### config.mk
export PLATFORM = asap7
export DESIGN_NAME = inst_prefetch
export DESIGN_NICKNAME = d
export VERILOG_FILES = /design/src/rtl/inst_prefetch.sv
export SDC_FILE = /design/constraint.sdc
export NUM_CORES = 1
export LEC_CHECK = 0
export ABC_AREA = 1
export BUFFER_PORTS_ARGS = -buffer_cell BUFx2_ASAP7_75t_R
export CAP_MARGIN = 20
export CORE_MARGIN = 1
export CORE_UTILIZATION = 54
export CORNER = BC
export CTS_CLUSTER_SIZE = 20
export DETAILED_ROUTE_END_ITERATION = 8
export PLACE_DENSITY = 0.85
export SYNTH_ARGS = -nofsm -noshare
export SYNTH_HDL_FRONTEND = slang
export SYNTH_SLANG_ARGS = --single-unit
### constraint.sdc
# times in ps, capacitances in fF
create_clock -name clk -period 267 [get_ports clk]
set_input_delay 13.35 -clock clk [delete_from_list [all_inputs] [get_ports clk]]
set_output_delay 13.35 -clock clk [all_outputs]
set_load 2 [all_outputs]
### src/rtl/inst_prefetch.sv
// inst_prefetch: instruction prefetch unit sitting between instruction memory and decode.
//
// Issues sequential fetch requests, buffers returned words in a DEPTH-entry queue of
// {pc, instr} pairs, and presents the head to decode. Credit-based issue (stored +
// in-flight < DEPTH) means the queue can never overflow. A redirect (PC_R) flushes the
// queue and retargets fetch. Requests still in flight from before the redirect are
// drained and dropped in StDrain.
//
// Parameters:
//   DEPTH    - queue entries (power of two, 2..16)
//   RESET_PC - first fetch address after reset
//
// Ports:
//   clk, rst                     - clock, asynchronous active-high reset
//   im_req_valid/ready/addr      - fetch request channel to instruction memory
//   im_rsp_valid/data            - in-order responses from instruction memory
//   PC_R, PC_DISP                - redirect strobe and target from execute
//   STALL_DE                     - decode cannot accept this cycle
//   InstrD, PC_DE, instr_valid   - instruction, its address and valid to decode
//
// Build option:
//   INST_PREFETCH_BYPASS_EN - when defined, a response arriving in StRun with the queue
//                             empty, decode ready and no redirect is passed straight
//                             through to decode in the same cycle without being stored.
module inst_prefetch #(
  parameter int unsigned DEPTH    = 4,
  parameter logic [31:0] RESET_PC = 32'h0000_0000
) (
  input  logic        clk,
  input  logic        rst,
  output logic        im_req_valid,
  input  logic        im_req_ready,
  output logic [31:0] im_req_addr,
  input  logic        im_rsp_valid,
  input  logic [31:0] im_rsp_data,
  input  logic        PC_R,
  input  logic [31:0] PC_DISP,
  input  logic        STALL_DE,
  output logic [31:0] InstrD,
  output logic [31:0] PC_DE,
  output logic        instr_valid
);

  localparam int unsigned AW = (DEPTH > 1) ? $clog2(DEPTH) : 1;
  localparam int unsigned CW = AW + 1;
  localparam logic [31:0] Nop = 32'h0000_0013;

  typedef enum logic [0:0] {StRun, StDrain} state_e;

  state_e         state_q, state_d;
  logic [31:0]    fetch_pc_q, fetch_pc_d;
  logic [CW-1:0]  outstanding_q, outstanding_d;
  logic [CW-1:0]  count_q, count_d;
  logic [AW-1:0]  wr_ptr_q, wr_ptr_d;
  logic [AW-1:0]  rd_ptr_q, rd_ptr_d;
  logic [31:0]    pc_mem    [DEPTH];
  logic [31:0]    instr_mem [DEPTH];

  logic [CW:0]    inflight;
  logic           credit_ok;
  logic           req_fire;
  logic           rsp_take;
  logic           fifo_valid;
  logic           bypass;
  logic           push;
  logic           pop;
  logic [31:0]    rsp_pc;

  assign inflight   = (CW+1)'(count_q) + (CW+1)'(outstanding_q);
  assign credit_ok  = inflight < (CW+1)'(DEPTH);
  assign fifo_valid = (count_q != '0);

  // Gated by rst so no request is visible while reset is held.
  assign im_req_valid = !rst && (state_q == StRun) && !PC_R && credit_ok;
  assign im_req_addr  = fetch_pc_q;
  assign req_fire     = im_req_valid && im_req_ready;
  assign rsp_take     = im_rsp_valid && (outstanding_q != '0);

  // In StRun every in-flight request is sequential and ends at fetch_pc_q - 4, so the
  // oldest one (the one responding now) sits outstanding_q words behind fetch_pc_q.
  assign rsp_pc = fetch_pc_q - (32'(outstanding_q) << 2);

`ifdef INST_PREFETCH_BYPASS_EN
  assign bypass = (state_q == StRun) && !fifo_valid && im_rsp_valid && !STALL_DE && !PC_R;
`else
  assign bypass = 1'b0;
`endif

  assign instr_valid = fifo_valid || bypass;
  assign pop         = fifo_valid && !STALL_DE && !PC_R;
  assign push        = (state_q == StRun) && im_rsp_valid && !PC_R && !bypass;

  always_comb begin : next_state
    state_d       = state_q;
    fetch_pc_d    = fetch_pc_q;
    outstanding_d = outstanding_q;
    count_d       = count_q;
    wr_ptr_d      = wr_ptr_q;
    rd_ptr_d      = rd_ptr_q;

    // Responses still decrement even when dropped (redirect or drain).
    if (req_fire && !rsp_take) begin
      outstanding_d = outstanding_q + CW'(1);
    end else if (!req_fire && rsp_take) begin
      outstanding_d = outstanding_q - CW'(1);
    end

    if (PC_R) begin
      fetch_pc_d = PC_DISP;
      count_d    = '0;
      wr_ptr_d   = '0;
      rd_ptr_d   = '0;
      state_d    = (outstanding_d != '0) ? StDrain : StRun;
    end else begin
      case (state_q)
        StRun: begin
          if (req_fire) fetch_pc_d = fetch_pc_q + 32'd4;
          if (push) wr_ptr_d = wr_ptr_q + AW'(1);
          if (pop) rd_ptr_d = rd_ptr_q + AW'(1);
          if (push && !pop) begin
            count_d = count_q + CW'(1);
          end else if (pop && !push) begin
            count_d = count_q - CW'(1);
          end
        end
        StDrain: begin
          if (outstanding_d == '0) state_d = StRun;
        end
        default: state_d = StRun;
      endcase
    end
  end

  always_comb begin : decode_out
    InstrD = Nop;
    PC_DE  = '0;
    if (fifo_valid) begin
      InstrD = instr_mem[rd_ptr_q];
      PC_DE  = pc_mem[rd_ptr_q];
    end else if (bypass) begin
      InstrD = im_rsp_data;
      PC_DE  = rsp_pc;
    end
  end

  always_ff @(posedge clk or posedge rst) begin
    if (rst) begin
      state_q       <= StRun;
      fetch_pc_q    <= RESET_PC;
      outstanding_q <= '0;
      count_q       <= '0;
      wr_ptr_q      <= '0;
      rd_ptr_q      <= '0;
    end else begin
      state_q       <= state_d;
      fetch_pc_q    <= fetch_pc_d;
      outstanding_q <= outstanding_d;
      count_q       <= count_d;
      wr_ptr_q      <= wr_ptr_d;
      rd_ptr_q      <= rd_ptr_d;
    end
  end

  // Storage needs no reset: entries are only read when count_q says they are valid.
  always_ff @(posedge clk) begin
    if (push) begin
      pc_mem[wr_ptr_q]    <= rsp_pc;
      instr_mem[wr_ptr_q] <= im_rsp_data;
    end
  end

endmodule

==> results.toml, run 1 <==
[status]
status = "finished with violations"
violations = "hold timing, setup timing"

[yosys]
synth_cell_types = 40
synthCells = 1646
synthArstFlopShare = 0.144
yosysMostFrequentCell = "AO21x1"
synth_seq_cells = 299
avgSynthCellArea_um2 = 0.132
synth.top_cell.area_share = 0.342
ys.flop_type = "DFFHQNx1"
yosysTopAreaCell = "DFFHQNx1"
yosys_warnings = 1
yosysSeqAreaShare = 0.417
synthTopCellsByArea = "DFFHQNx1 (34%), AO21x1 (17%), AOI21x1 (9.3%)"
synthTopCellsByCount = "AO21x1 (423), DFFHQNx1 (256), AOI21x1 (173), NOR2x1 (173), AND2x2 (126)"
syn_area_um2 = 218

[sta]
hold_viol_final = 1
rsz0062_at_grt = "true"
setup_viol = 25
slew_headroom = 0.614
post-route-period-util = 1.02
finalClockSkew_ps = 7.82
finalMaxSlewViolations = 0
max_freq_mhz = 3660
period_minus_slack_ps = 273
worst_slew_pin_slew_ps = 123
fin_ws_ps = -6.00
fin_hold_ws_ps = -0.983

[power_and_ir_drop]
combPwrFrac = 0.437
finalPower_mw = 8.23
p_switching_mw = 2.80
ir_drop_mv = 11.4
power.density_nw_per_um2 = 30800
leakage_nw = 165
internal_power_mw = 5.43
power_frac_clock = 0.178
seqPwrFrac = 0.385
p_sw_frac = 0.340

[cts]
insertion_delay_ps = 76
cts.path.max_buffers = 3
clk_pin_slew_ps = 15
clock_sinks = 299
tritoncts = "done"
cts-root-buf = "BUFx4"
numCtsBuffers = 37
htreeDepth = 2

[critical_path]
end_kind = "output pin"
cp_max_fo = 54
cp-start-kind = "flop"
reg2reg_depth = 9
critPathKind = "flop to output pin"
critPathRequiredTime_ps = 254
r2r_slack_ps = 7
arrival_ps = 260
r2r-end = "im_req_addr[24]$_DFFE_PP0P_"
r2r-start = "im_req_addr[4]$_DFFE_PP0P_"

[cells_and_area]
drive_gt1_frac = 0.384
syn2layout_area_growth_pct = 22.5
antenna_cells = 0
fill_cells = 1727
seq_area_um2 = 91.0
final_nets = 2206
multi_input_area_um2 = 114
fin_area_um2 = 267

[routing]
ant_nets = 0
wl_um = 5320
dr.pass1.iters = 4
vias = 17200
via_per_inst = 7.45
drt_iter0_drc = 401
wl_per_cell_um = 2.30
drc = 0

[die]
die_x_um = 22.1
start_util = 0.545
dieArea_um2 = 488
core_area_um2 = 400
die_h_um = 22.1
pin_count = 168
rows = 74

[run]
cap_violations = 0

[placement]
post_dp_cell_area_um2 = 232
port_buffers = 167
gp_congestion = 0.577
place_ws_ps = 18.3
dp_hpwl_um = 3060

[worst_hold_path]
hold_path_class = "primary input to asynchronous set/reset pin"

[grt]
grt_max_degree = 103
grt_pass1_wl_um = 8270
grt_pass1_vias = 16100
grt_usage = 0.130
grt_overflow_total = 0
## worst max-delay path, stage by stage, from the launching register on
cell and delay (ps):
DFFASRHQNx1 42, BUFx6f 17, INVx4 8, BUFx16f 17, AO21x1 29, AO21x1 17
AOI21x1 9, BUFx2 18
## metrics by stage
stage               setup TNS, ps  instances  hold WS (ps)   util
floorplan                       0       1688          14.0      -
global placement                0       1908          27.5  0.579
detailed placement              0       1908          27.6  0.579
CTS                         -1.10       2297         0.399  0.663
global route                -1.16       2307         0.829  0.667
finish                      -52.4       2307        -0.983  0.667
## timing repair
| item | 4_1_cts | 5_1_grt |
|---|---|---|
| setup buffers | 5 | 9 |
| endpoints found under the setup margin | 65 | 84 |
| pin swaps | 0 | 30 |
| hold buffers | 318 | 0 |
| gates cloned | 2 | 1 |
| endpoints found under the hold margin | 220 | 0 |
| gates resized for setup | 19 | 30 |
## area by class of cell
class,instances,share of cell area
tap,148,0.0162
sequential,299,0.340
clock buffer,61,0.0340
timing repair buffer,533,0.161
tie,43,0.00704
multi-input combinational,1147,0.427
clock inverter,3,0.000873
timing repair inverter,1,0.000218
inverter,72,0.0133
## logic make-up (layout without fill, tap and decap cells)
group,count (synthesis),in the layout,share of synthesized area
buf+inv,199,670,0.0603
xor+xnor,43,43,0.0316
other cells,1,43,0.000201
flops,299,299,0.417
fa+ha+maj,2,2,0.00187
simple gates,413,413,0.175
compound gates,689,689,0.314
## flip-flops by register name (all words and copies together), names as in the netlist
name,flops
count_q,3
im_req_addr,32
rd_ptr_q,2
instr_mem,128
pc_mem,128
outstanding_q,3
state_q,1
wr_ptr_q,2
## cells in the final DEF (no fill, tap or decap), types with 3 or more instances in the layout
cell / Yosys / routed
AND2x2: 126 / 126
AND3x1: 34 / 29
AND3x2: 1 / 4
AND3x4: 1 / 3
AND4x1: 8 / 8
AO21x1: 423 / 423
AO221x1: 4 / 4
AO22x1: 17 / 17
AOI21x1: 173 / 173
AOI22x1: 5 / 5
BUFx16f: 0 / 3
BUFx2: 112 / 487
BUFx24: 0 / 6
BUFx3: 11 / 38
BUFx4: 0 / 5
BUFx4f: 0 / 10
BUFx6f: 4 / 6
BUFx8: 0 / 33
DFFASRHQNx1: 43 / 43
DFFHQNx1: 256 / 256
INVx1: 58 / 54
INVx2: 11 / 15
INVx4: 2 / 4
NAND2x1: 39 / 39
NAND2x2: 7 / 7
NAND3x1: 6 / 6
NOR2x1: 173 / 173
NOR2x2: 4 / 4
OA21x2: 22 / 22
OAI21x1: 42 / 42
OR4x1: 5 / 5
TIEHIx1: 1 / 43
XOR2x2: 42 / 42
## per-layer routing
metal | up-vias | track usage | wire length [um] | share of wire
M1 | 6489 | - | - | -
M2 | 9190 | 0.289 | 1760 | 0.33
M5 | 0 | 0.0312 | 185 | 0.035
M6 | 0 | 0 | 0 | 0
M4 | 204 | 0.0355 | 661 | 0.12
M3 | 1296 | 0.278 | 2710 | 0.51
M7 | - | 0 | 0 | 0
## worst max path at each step
stage	startpoint	endpoint	slack, ps
after global routing	rd_ptr_q[1]$_DFFE_PP0P_	PC_DE[7]	-0.7
after floorplan	outstanding_q[2]$_DFF_PP0_	pc_mem[0][25]$_DFFE_PP_	31
after detailed placement	outstanding_q[1]$_DFF_PP0_	pc_mem[1][20]$_DFFE_PP_	18
final	rd_ptr_q[0]$_DFFE_PP0P_	PC_DE[15]	-6
after global placement	outstanding_q[1]$_DFF_PP0_	pc_mem[2][20]$_DFFE_PP_	22
after CTS	rd_ptr_q[0]$_DFFE_PP0P_	PC_DE[26]	-0.9
## power by group through the flow
stage               sequential [mW]  clock (mW)  combinational, mW
floorplan                      3.16           0               2.68
global placement               3.22           0               3.24
detailed placement             3.23           0               3.27
CTS                            3.17        1.46               3.50
global route                   3.20        1.52               3.74
finish                         3.17        1.46               3.60
(Power assumes the default switching activity.)
==> run 2, diff against run 1 <==
--- a/config.mk
+++ b/config.mk
@@ -14,6 +14,7 @@
 export CTS_CLUSTER_SIZE = 20
 export DETAILED_ROUTE_END_ITERATION = 8
 export PLACE_DENSITY = 0.85
+export SLEW_MARGIN = 20
 export SYNTH_ARGS = -nofsm -noshare
 export SYNTH_HDL_FRONTEND = slang
 export SYNTH_SLANG_ARGS = --single-unit
==> constraint.sdc (replaced) <==
# times in ps, capacitances in fF
create_clock -name clk -period 267 [get_ports clk]
set_input_delay 13.35 -clock clk [delete_from_list [all_inputs] [get_ports clk]]
set_output_delay 13.35 -clock clk [all_outputs]
set_load 1 [all_outputs]
==> results.toml, run 2 (synthesized netlist as in run 1, its figures left out) <==
[routing]
drc = 0
dr.pass1.iters = 4
wl_per_cell_um = 2.28
vias = 17200
drt_iter0_drc = 343
via_per_inst = 7.42
ant_nets = 0
wl_um = 5280

[die]
pin_count = 168
rows = 74
start_util = 0.545
die_x_um = 22.1
die_h_um = 22.1
dieArea_um2 = 488
core_area_um2 = 400

[worst_hold_path]
hold_path_class = "primary input to asynchronous set/reset pin"

[cts]
cts-root-buf = "BUFx4"
insertion_delay_ps = 75
cts.path.max_buffers = 3
numCtsBuffers = 36
htreeDepth = 2
clock_sinks = 299
clk_pin_slew_ps = 12
tritoncts = "done"

[power_and_ir_drop]
finalPower_mw = 8.06
ir_drop_mv = 9.22
power_frac_clock = 0.179
power.density_nw_per_um2 = 30200
internal_power_mw = 5.38
seqPwrFrac = 0.393
p_switching_mw = 2.68
leakage_nw = 164
p_sw_frac = 0.332
combPwrFrac = 0.427

[run]
cap_violations = 0

[critical_path]
cp_max_fo = 102
cp_top_family = "simple AND/OR/NAND/NOR gates"
path_buf_inv = 2
r2r-start = "state_q$_DFF_PP0_"
crit_start = "state_q$_DFF_PP0_"
arrival_ps = 349
end_kind = "flop"
cp_cell_sequence = "AND3x1 > AND3x4 > BUFx24 > NOR2x1 > AO21x1 > BUFx2"
critPathKind = "flop to flop"
slowest_stage = "DFFASRHQNx1"
cp-start-kind = "flop"
critPathRequiredTime_ps = 335
critPathMaxStageDelay_ps = 43

[grt]
grt_usage = 0.129
grt_max_degree = 103
grt_pass1_vias = 16100
grt_pass1_wl_um = 8190
grt_overflow_total = 0

[cells_and_area]
layout_commonest_cell = "BUFx2"
final_cell_mix = "BUFx2 (510), AO21x1 (423), DFFHQNx1 (256), NOR2x1 (173), AOI21x1 (173)"
final_nets = 2219
fill_cells = 1739
fin_area_um2 = 267
stdcell_count = 2319
antenna_cells = 0
syn2layout_area_growth_pct = 22.4
drive_gt1_frac = 0.387

[sta]
worst_slew_pin_slew_ps = 269
post-route-period-util = 1.05
period_minus_slack_ps = 282
fin_ws_ps = -14.5
fin_tns_setup_ps = -67.8
hold_viol_final = 0
setup_viol = 13
max_freq_mhz = 3550
rsz0062_at_grt = "true"
finalMaxSlewViolations = 0
finalClockSkew_ps = 5.78
slew_headroom = 0.160

[status]
violations = "setup timing"
status = "finished with violations"

[placement]
dp_hpwl_um = 3050
port_buffers = 167
gp_congestion = 0.580
dp_cells = 1910
post_dp_cell_area_um2 = 231
-- run 2: per-stage QoR --
step           hold WS, ps   util  setup WS, ps
3_3_place_gp          26.6  0.577          21.2
2_1_floorplan         14.0      -          31.5
4_1_cts              0.139  0.662         -1.46
5_1_grt              0.492  0.667         -11.2
3_5_place_dp          27.0  0.577          17.2
6_report             0.941  0.667         -14.5
-- run 2: cell type report --
class                           instances  area, um^2  share of cell area
Timing Repair inverter                  1      0.0583            0.000219
Clock inverter                          5       0.423             0.00158
Multi-Input combinational cell       1147         114               0.428
Inverter                               72        3.51              0.0132
Tap cell                              148        4.32              0.0162
Tie cell                               43        1.88             0.00705
Clock buffer                           57        8.65              0.0324
Sequential cell                       299        91.0               0.341
Timing Repair Buffer                  547        42.9               0.161
-- run 2: path summary, 6_finish.rpt --
path	end	slack [ps]	cells past startpoint
min in group clk	instr_mem[3][27]$_DFFE_PP_	4	6
hold / removal	outstanding_q[2]$_DFF_PP0_	0.9	6
max in group asynchronous	im_req_addr[16]$_DFFE_PP0P_	230	6
hold reg to reg	pc_mem[0][30]$_DFFE_PP_	35	1
setup reg to reg	instr_mem[1][3]$_DFFE_PP_	-15	6
setup / recovery	instr_mem[1][3]$_DFFE_PP_	-15	6
-- run 2: power by group through the flow --
stage,registers (mW),clock network [mW],logic (mW)
2_1_floorplan,3.16,0,2.56
3_3_place_gp,3.22,0,3.12
3_5_place_dp,3.23,0,3.14
4_1_cts,3.17,1.45,3.37
5_1_grt,3.20,1.51,3.59
6_report,3.17,1.45,3.44
-- run 2: worst register-to-register path, delay by kind of cell, from the launching register on --
| family | cells | stage delay [ps] |
|---|---|---|
| compound gates | 1 | 20 |
| simple gates | 3 | 173 |
| buf+inv | 2 | 39 |
| flops | 1 | 43 |
-- run 2: what timing repair did --
action,in CTS,in global routing
endpoints found under the setup margin,64,83
hold endpoints to repair,220,9
hold buffers,326,5
resized for setup,20,16
pin swaps,0,4
setup buffers,3,11
gates cloned,2,0
-- run 2: metal layers --
metal,wire length (um),global-route usage
M2,1740,0.287
M3,2690,0.274
M4,672,0.0365
M5,174,0.0316
M6,2,0
M7,0,0
==> run 3, diff against run 2 <==
--- a/config.mk
+++ b/config.mk
@@ -9,11 +9,12 @@
 export BUFFER_PORTS_ARGS = -buffer_cell BUFx2_ASAP7_75t_R
 export CAP_MARGIN = 20
 export CORE_MARGIN = 1
-export CORE_UTILIZATION = 54
+export CORE_UTILIZATION = 50
 export CORNER = BC
 export CTS_CLUSTER_SIZE = 20
 export DETAILED_ROUTE_END_ITERATION = 8
-export PLACE_DENSITY = 0.85
+export PLACE_DENSITY = 0.81
+export SETUP_SLACK_MARGIN = 15.0
 export SLEW_MARGIN = 20
 export SYNTH_ARGS = -nofsm -noshare
 export SYNTH_HDL_FRONTEND = slang
==> results.toml, run 3 (synthesized netlist as in run 1, its figures left out) <==
[status]
status = "finished clean"

[sta]
fin_ws_ps = 3.36
max_freq_mhz = 3790
fin_tns_setup_ps = 0
finalMaxSlewViolations = 0
hold_viol_final = 0
post-route-period-util = 0.987
setup_viol = 0
rsz0062_at_grt = "true"
finalClockSkew_ps = 7.10
period_minus_slack_ps = 264
slew_headroom = 0.522
worst_slew_pin_slew_ps = 153

[critical_path]
critPathKind = "flop to output pin"
arrival_ps = 250
cp_top_family = "buffers and inverters"
slowest_stage = "DFFASRHQNx1"
end_kind = "output pin"
r2r-end = "pc_mem[1][21]$_DFFE_PP_"
r2r_slack_ps = 18
critPathRequiredTime_ps = 254
cp_max_fo = 36
reg2reg_depth = 9
critPathMaxStageDelay_ps = 52
r2r-start = "outstanding_q[1]$_DFF_PP0_"
cp-start-kind = "flop"
cp_cell_sequence = "INVx3 > BUFx12f > AO21x1 > AO21x1 > AOI21x1 > BUFx3"
path_buf_inv = 3
crit_top_cell = "AO21x1"

[placement]
port_buffers = 167
place_ws_ps = 20.4
dp_hpwl_um = 3020
gp_congestion = 0.546

[cells_and_area]
layout_commonest_cell = "BUFx2"
syn2layout_area_growth_pct = 23.6
antenna_cells = 0
final_cell_mix = "BUFx2 (483), AO21x1 (423), DFFHQNx1 (256), NOR2x1 (173), AOI21x1 (173)"
drive_gt1_frac = 0.390
final_nets = 2230

[worst_hold_path]
min_from = "STALL_DE"
hold_path_class = "primary input to flop"
hold_depth = 7
holdPathEnd = "rd_ptr_q[0]$_DFFE_PP0P_"

[power_and_ir_drop]
power.density_nw_per_um2 = 30100
finalPower_mw = 8.12
leakage_nw = 167
ir_drop_mv = 13.1

[cts]
htreeDepth = 2
tritoncts = "done"
clk_pin_slew_ps = 12
cts-root-buf = "BUFx4"
numCtsBuffers = 37
cts.path.max_buffers = 3
insertion_delay_ps = 76
clock_sinks = 299

[die]
rows = 77
dieArea_um2 = 523
start_util = 0.503
pin_count = 168
die_x_um = 22.9
core_area_um2 = 433
die_h_um = 22.9

[routing]
via_per_inst = 7.47
drt_iter0_drc = 400
drc = 0
wl_um = 5530
ant_nets = 0
dr.pass1.iters = 4
wl_per_cell_um = 2.37
vias = 17400

[run]
cap_violations = 0

[grt]
grt_usage = 0.124
grt_pass1_wl_um = 8510
grt_pass1_vias = 16400
grt_overflow_total = 0
grt_max_degree = 102
==> run 3: worst register-to-register path, stage by stage, from the launching register on <==
cell	delay [ps]
DFFASRHQNx1	59
BUFx3	28
NAND2x1	14
AOI21x1	9
AOI21x1	26
BUFx3	25
AND4x1	28
NOR2x1	22
OAI21x1	19
OAI21x1	11
==> run 3: cell type report <==
type	count	area, um^2
well taps	154	4.49
inverters	72	3.54
fillers	1873	164
multi-input cells	1147	114
tie cells	43	1.88
repair buffers	558	45.9
flip-flops and latches	299	91.0
clock buffers	55	7.73
clock inverters	6	0.729
==> run 3: per-layer routing <==
layer	part of all wire	vias up	track usage	wire length, um
M5	0.031	0	0.0282	171
M6	0	0	0	0
M2	0.34	9416	0.282	1900
M3	0.50	1301	0.258	2750
M7	0	-	0	0
M1	-	6534	-	-
M4	0.13	189	0.0343	709
==> run 3: worst max path at each step <==
stage / slack [ps] / startpoint / depth (start not counted) / end
2_1_floorplan: 31 / outstanding_q[2]$_DFF_PP0_ / 11 / pc_mem[0][25]$_DFFE_PP_
3_3_place_gp: 24 / im_req_addr[4]$_DFFE_PP0P_ / 11 / pc_mem[2][27]$_DFFE_PP_
3_5_place_dp: 20 / im_req_addr[4]$_DFFE_PP0P_ / 11 / pc_mem[2][25]$_DFFE_PP_
4_1_cts: 8 / rd_ptr_q[0]$_DFFE_PP0P_ / 6 / InstrD[15]
5_1_grt: -8 / rd_ptr_q[0]$_DFFE_PP0P_ / 6 / PC_DE[24]
6_report: 3 / rd_ptr_q[0]$_DFFE_PP0P_ / 6 / PC_DE[20]
==> run 3: what timing repair did <==
action                     CTS  global route
hold buffers               334             3
pin swaps                    7            23
gates resized for setup     43            30
hold endpoints to repair   220             5
cloned                       5             4
setup endpoints to repair   65            84
setup buffers                8             7
==> run 3: through the flow <==
step / hold WS [ps] / utilization / std cells / instance area, um^2
final: 2.32 / 0.622 / 2334 / 269
after floorplan: 14.0 / - / 1688 / 220
after global routing: -0.0883 / 0.622 / 2334 / 269
after detailed placement: 27.8 / 0.533 / 1912 / 231
after global placement: 27.2 / 0.533 / 1912 / 231
after CTS: 0.119 / 0.616 / 2320 / 267
==> run 3: report_power, final <==
group	switching (mW)	internal, mW
sequential	0.428	2.75
clock	0.628	0.715
combinational	1.68	1.92
total	2.74	5.38
